==> config.mk <==
export PLATFORM = ihp-sg13g2
export DESIGN_NAME = regfile_mp
export DESIGN_NICKNAME = d
export VERILOG_FILES = /design/src/rtl/regfile_mp.sv
export SDC_FILE = /design/constraint.sdc
export NUM_CORES = 2
export LEC_CHECK = 0
export ABC_AREA = 1
export BUFFER_PORTS_ARGS = -buffer_cell sg13g2_buf_4
export CORE_AREA = 18 18 623 626
export CTS_CLUSTER_SIZE = 7
export DETAILED_ROUTE_END_ITERATION = 8
export DIE_AREA = 0 0 641 644
export PLACE_DENSITY = 0.84
export RECOVER_POWER = 50
export SETUP_SLACK_MARGIN = 0.2
export SYNTH_ARGS = -nofsm -noshare
export SYNTH_HDL_FRONTEND = slang
export SYNTH_SLANG_ARGS = --single-unit
==> constraint.sdc <==
create_clock -name clk -period 3.3 [get_ports clk]
set_input_delay 0.33 -clock clk [delete_from_list [all_inputs] [get_ports clk]]
set_output_delay 0.33 -clock clk [all_outputs]
set_load 0.02 [all_outputs]
==> src/rtl/regfile_mp.sv <==
// rtl/regfile_mp.sv - multi-read-port register file with sequenced clear
//
// Purpose: DEPTH x DWIDTH register file with NRD registered read ports and one
// write port. Register 0 always reads as zero and is never stored. Reset starts
// a clear sequence that writes zero to one entry per cycle, with busy asserted.
// This means the storage needs no reset and can map onto RAM.
//
// Optional feature macro: REGFILE_BYPASS_EN
//   defined   - write-first: a same-cycle read of the address being written returns wd
//   undefined - read-first: that read returns the old contents
//
// Ports:
//   clk       rising-edge clock
//   rst       synchronous, active-high reset; starts the clear sequence
//   re        per-port read enable                     [NRD]
//   ra        packed read addresses, port i at [i*AWIDTH +: AWIDTH]
//   rd        packed read data, port i at [i*DWIDTH +: DWIDTH]
//   rd_valid  per-port: rd slice was updated by the last edge
//   we/wa/wd  write enable, address, data
//   busy      clear sequence in progress; reads and writes are ignored
module regfile_mp #(
   parameter int AWIDTH = 6,
   parameter int DWIDTH = 32,
   parameter int NRD    = 2
) (
   input  logic                   clk,
   input  logic                   rst,
   input  logic [NRD-1:0]         re,
   input  logic [NRD*AWIDTH-1:0]  ra,
   output logic [NRD*DWIDTH-1:0]  rd,
   output logic [NRD-1:0]         rd_valid,
   input  logic                   we,
   input  logic [AWIDTH-1:0]      wa,
   input  logic [DWIDTH-1:0]      wd,
   output logic                   busy
);
   localparam int DEPTH = 2**AWIDTH;

   typedef enum logic {CLEAR, RUN} state_t;

   state_t              state;
   logic [AWIDTH-1:0]   clr_cnt;
   logic [DWIDTH-1:0]   mem [DEPTH];

   logic                run_write;
   logic                mem_we;
   logic [AWIDTH-1:0]   mem_wa;
   logic [DWIDTH-1:0]   mem_wd;
   logic [NRD*DWIDTH-1:0] rd_next;

   // Writes to entry 0 are dropped, so mem[0] is never stored and never read.
   assign run_write = (state == RUN) && we && (wa != '0);

   // The clear sequence and the functional write share the single write port.
   always_comb begin
      mem_we = 1'b0;
      mem_wa = wa;
      mem_wd = wd;
      if (!rst) begin
         if (state == CLEAR) begin
            mem_we = 1'b1;
            mem_wa = clr_cnt;
            mem_wd = '0;
         end else if (run_write) begin
            mem_we = 1'b1;
         end
      end
   end

   always_ff @(posedge clk) begin
      if (mem_we) mem[mem_wa] <= mem_wd;
   end

   always_comb begin
      rd_next = '0;
      for (int i = 0; i < NRD; i++) begin
         if (ra[i*AWIDTH +: AWIDTH] == '0) begin
            rd_next[i*DWIDTH +: DWIDTH] = '0;
`ifdef REGFILE_BYPASS_EN
         end else if (run_write && (ra[i*AWIDTH +: AWIDTH] == wa)) begin
            rd_next[i*DWIDTH +: DWIDTH] = wd;
`endif
         end else begin
            rd_next[i*DWIDTH +: DWIDTH] = mem[ra[i*AWIDTH +: AWIDTH]];
         end
      end
   end

   // Clear covers entries 1..DEPTH-1 only, so it takes DEPTH-1 cycles.
   always_ff @(posedge clk) begin
      if (rst) begin
         state    <= CLEAR;
         clr_cnt  <= AWIDTH'(1);
         busy     <= 1'b1;
         rd       <= '0;
         rd_valid <= '0;
      end else if (state == CLEAR) begin
         rd_valid <= '0;
         clr_cnt  <= clr_cnt + AWIDTH'(1);
         if (clr_cnt == AWIDTH'(DEPTH-1)) begin
            state <= RUN;
            busy  <= 1'b0;
         end
      end else begin
         for (int i = 0; i < NRD; i++) begin
            if (re[i]) rd[i*DWIDTH +: DWIDTH] <= rd_next[i*DWIDTH +: DWIDTH];
         end
         rd_valid <= re;
      end
   end
endmodule

==> summary.md <==
| Metric | Value |
|---|---|
| Hold depth | 3 |
| Crit path time final | 3.119 ns |
| Aggregate global routing overflow | 0 |
| LEAKAGE | 7.655 uW |
| Die H | 644 um |
| Final setup vio count | 0 |
| Reg2Reg Capture Point | mem[63][29]$_DFFE_PP_ |
| Internal power | 60,750 uW |
| Clock skew | 0.02789 ns |
| GRT Resource Usage Total | 0.2047 |
| Final Hold Viols | 0 |
| Avg Cell Area, Syn | 13.60 um^2 |
| Worst r2r path cells | 11 |
| Die Area | 0.4128 mm^2 |
| Final Max Tran Viols | 0 |
| Inst Count DP | 20,470 |
| Via count | 134,514 |
| Core area | 0.3655 mm^2 |
| Metal3 routed WL | 291,600 um |
| Resized Gates After CTS | 0 |
| Reg2Reg Setup Slack | 0.18 ns |
| Worst hold path class | input pin to flip-flop |
| Post-synthesis cell count | 17,399 |
| Skew-Pair Late Insertion Delay | 0.48 ns |
| Iter 0 DRT Violations | 14,773 |
| Antenna-violating nets left | 0 |
| Status | finished, violations left |
| CP Max Fanout | 8 |
| Clock network fraction of design power | 0.343 |
| Pwr dens | 288.9 mW/mm^2 |
| Primary FF master, synth | dfrbpq_1 |
| Combinational share of power | 0.118 |
| # fillers | 17,028 |
| Total negative slack | 0 ns |
| Effective utilization at floorplan | 0.6473 |
| MaxCap Viol Count | 0 |
| Clock Path Buffers | 4 |
| WL Metal4 | 110,200 um |
| Port Buf Inserts | 121 |
| Pre-antenna DRT Iters | 7 |
| Synthesis-to-layout area growth | 12.89% |
| TAP cells | 0 |
| CTS tree | done |
| Setup CP Type | flip-flop to flip-flop |
| Net Switching | 16,400 uW |
| Top cells by area, synth | dfrbpq_1, nand2_1, o21ai_1, nand3_1, a21oi_1 |
| Wl on Metal2 | 274,000 um |
| Worst hold endpoint | state$_SDFF_PP0_ |
| Switching Share | 0.2126 |
| WL/cell | 32.81 um |
| Via/cell ratio | 6.444 |
| Vias in the first global route | 122,255 |
| Die W | 641 um |
| Top routing layer used | Metal5 |
| Row Count | 160 |
| Total Wirelength | 684,900 um |
| Area leader, netlist | dfrbpq_1 |
| Largest net degree at the start of global routing | 17 |
| Register area | 0.1040 mm^2 |
| H-tree levels | 6 |
| Max-fanout violation count | 1 |
| Antenna cells | 0 |
| Hpwl dp | 531,600 um |
| Post-CTS Setup Inserts | 0 |
| Tot Pwr | 77,160 uW |
| Hold Startpoint | rst |
| Max Freq | 320.6 MHz |
| Startpoint Class | flip-flop |
| Worst Tran Pin Value | 0.8226 ns |
| Slew headroom | 0.6719 |
| Yosys top cell area share | 0.4394 |
| First-pass GRT wire length | 978,200 um |
| Yosys cell types | 34 |
| Total CTS buffers | 385 |
| Endpoint type of the worst setup path | flip-flop |
| Root Buffer | buf_16 |
| Synthesis warning total | 1 |
| Clock Sinks | 2,122 |
| Initial antenna violation count | 9 |
| Seq pwr share | 0.539 |
| Multi-input combinational cell area | 0.1017 mm^2 |
| DRC violations left | 0 |
| Hold-fix buffers, CTS | 0 |
| Share of cells above drive strength 1 | 0.04858 |
| RSZ-0062 raised after global routing | no |
| Final Wtd Congestion | 0.6083 |
| Worst vdd ir | 18.17 mV |
| Critical Path RT | 3.61 ns |
| Register clock-pin slew on the reported worst setup and hold paths | 0.02 ns |
| Top Ports | 122 |
| Layout Cells excl Fill | 20,873 |
| Sequential area share after synthesis | 0.4394 |
| Crit share post-route | 0.9452 |
| Synth Cell Area | 0.2366 mm^2 |
| Nets | 20,912 |
| Failing checks | max-fanout violations |
| CP arrival | 3.43 ns |
| Worst R2R Start | state$_SDFF_PP0_ |
| #FFs+latches synth | 2,122 |
[worst max path at each step]
stage	depth (start not counted)	slack, ns	end	startpoint
5_1_grt	9	0.15	mem[59][0]$_DFFE_PP_	state$_SDFF_PP0_
3_3_place_gp	14	0.44	rd[14]$_SDFFE_PP0P_	ra[0]
4_1_cts	12	0.49	mem[41][26]$_DFFE_PP_	state$_SDFF_PP0_
2_1_floorplan	14	1.68	mem[8][14]$_DFFE_PP_	rst
6_report	11	0.18	mem[63][29]$_DFFE_PP_	state$_SDFF_PP0_
3_5_place_dp	14	0.41	rd[14]$_SDFFE_PP0P_	ra[0]
[through the flow]
stage | utilization | cell area (um^2) | worst slack, ns | hold slack [ns]
2_1_floorplan | - | 252000 | 1.676 | 0.2628
3_3_place_gp | 0.6847 | 250200 | 0.4415 | 0.2762
3_5_place_dp | 0.6847 | 250300 | 0.4116 | 0.2780
4_1_cts | 0.7346 | 268500 | 0.4922 | 0.01948
5_1_grt | 0.7307 | 267100 | 0.1542 | 0.05495
6_report | 0.7307 | 267100 | 0.1809 | 0.2237
[worst max-delay path, cell delays in order (launching register included)]
cell      delay (ns)
dfrbpq_1        0.26
nor2_2          0.15
buf_1           0.21
a21oi_2         0.21
inv_1           0.08
nand2_1         0.09
nor2_1          0.22
nor2b_1         0.45
nand2_1         0.42
buf_1           0.38
buf_1           0.30
o21ai_1         0.17
[power by group through the flow]
stage          clock network [uW]  registers (uW)  logic [uW]
6_report                    26500           41600        9110
5_1_grt                     27100           41800        9950
4_1_cts                     26200           41500        8790
3_5_place_dp                    0           41700        8630
3_3_place_gp                    0           41600        8350
2_1_floorplan                   0           41200        6340
[cell families (layout without fill, tap and decap cells)]
kind of cell    Yosys count  after routing  synth area share
compound gates         3694           3694            0.1432
other cells               1           2122        0.00003068
xor+xnor                  1              1        0.00006136
simple gates           8605           8605            0.2875
flops                  2122           2122            0.4394
buf+inv                2976           4329            0.1298
[metal layers]
layer / track usage / vias to the layer above
Metal1: - / 62423
Metal2: 0.4583 / 60721
Metal3: 0.3160 / 10757
Metal4: 0.05631 / 613
Metal5: 0.006167 / -
[area by class of cell]
class,count,share of cell area
tie cells,2122,0.05766
multi-input cells,12300,0.3808
clock inverters,1,0.00002038
clock buffers,402,0.06828
repair buffers,2546,0.07584
flip-flops and latches,2122,0.3892
inverters,1380,0.02820
[layout by cell type, fill, tap and decap left out, types with 4 or more instances in the layout]
| cell | n |
|---|---|
| nand3_1 | 1787 |
| nor2_1 | 743 |
| buf_8 | 35 |
| a21oi_1 | 1016 |
| nand3b_1 | 28 |
| buf_16 | 404 |
| nor3_1 | 62 |
| buf_1 | 2196 |
| nor2_2 | 5 |
| nand2_1 | 5243 |
| inv_1 | 1378 |
| nand2b_1 | 336 |
| a21oi_2 | 4 |
| buf_2 | 210 |
| dfrbpq_1 | 2122 |
| a22oi_1 | 168 |
| buf_4 | 103 |
| o21ai_1 | 2495 |
| nand2_2 | 238 |
| nor2b_2 | 11 |
| tiehi | 2122 |
| a21o_1 | 10 |
| nor2b_1 | 147 |
[cells in the mapped netlist, types with 4 or more instances]
cell	instances
nor3_1	62
nor2b_1	137
nor2_1	738
a22oi_1	168
nand2_1	5200
inv_1	1374
buf_8	324
buf_16	80
nor2_2	10
buf_1	345
a21oi_1	1016
nand3b_1	28
nand2_2	281
a21o_1	10
a21oi_2	4
nor2b_2	21
buf_4	313
dfrbpq_1	2122
nand3_1	1787
nand2b_1	335
o21ai_1	2495
buf_2	534
inv_2	4
[sequential cells by signal, summed over array words and instances, names as in the netlist]
register	cells
mem	2048
rd_valid	2
rd	64
state	1
busy	1
clr_cnt	6
No activity file was read; power rests on OpenSTA's default activity.
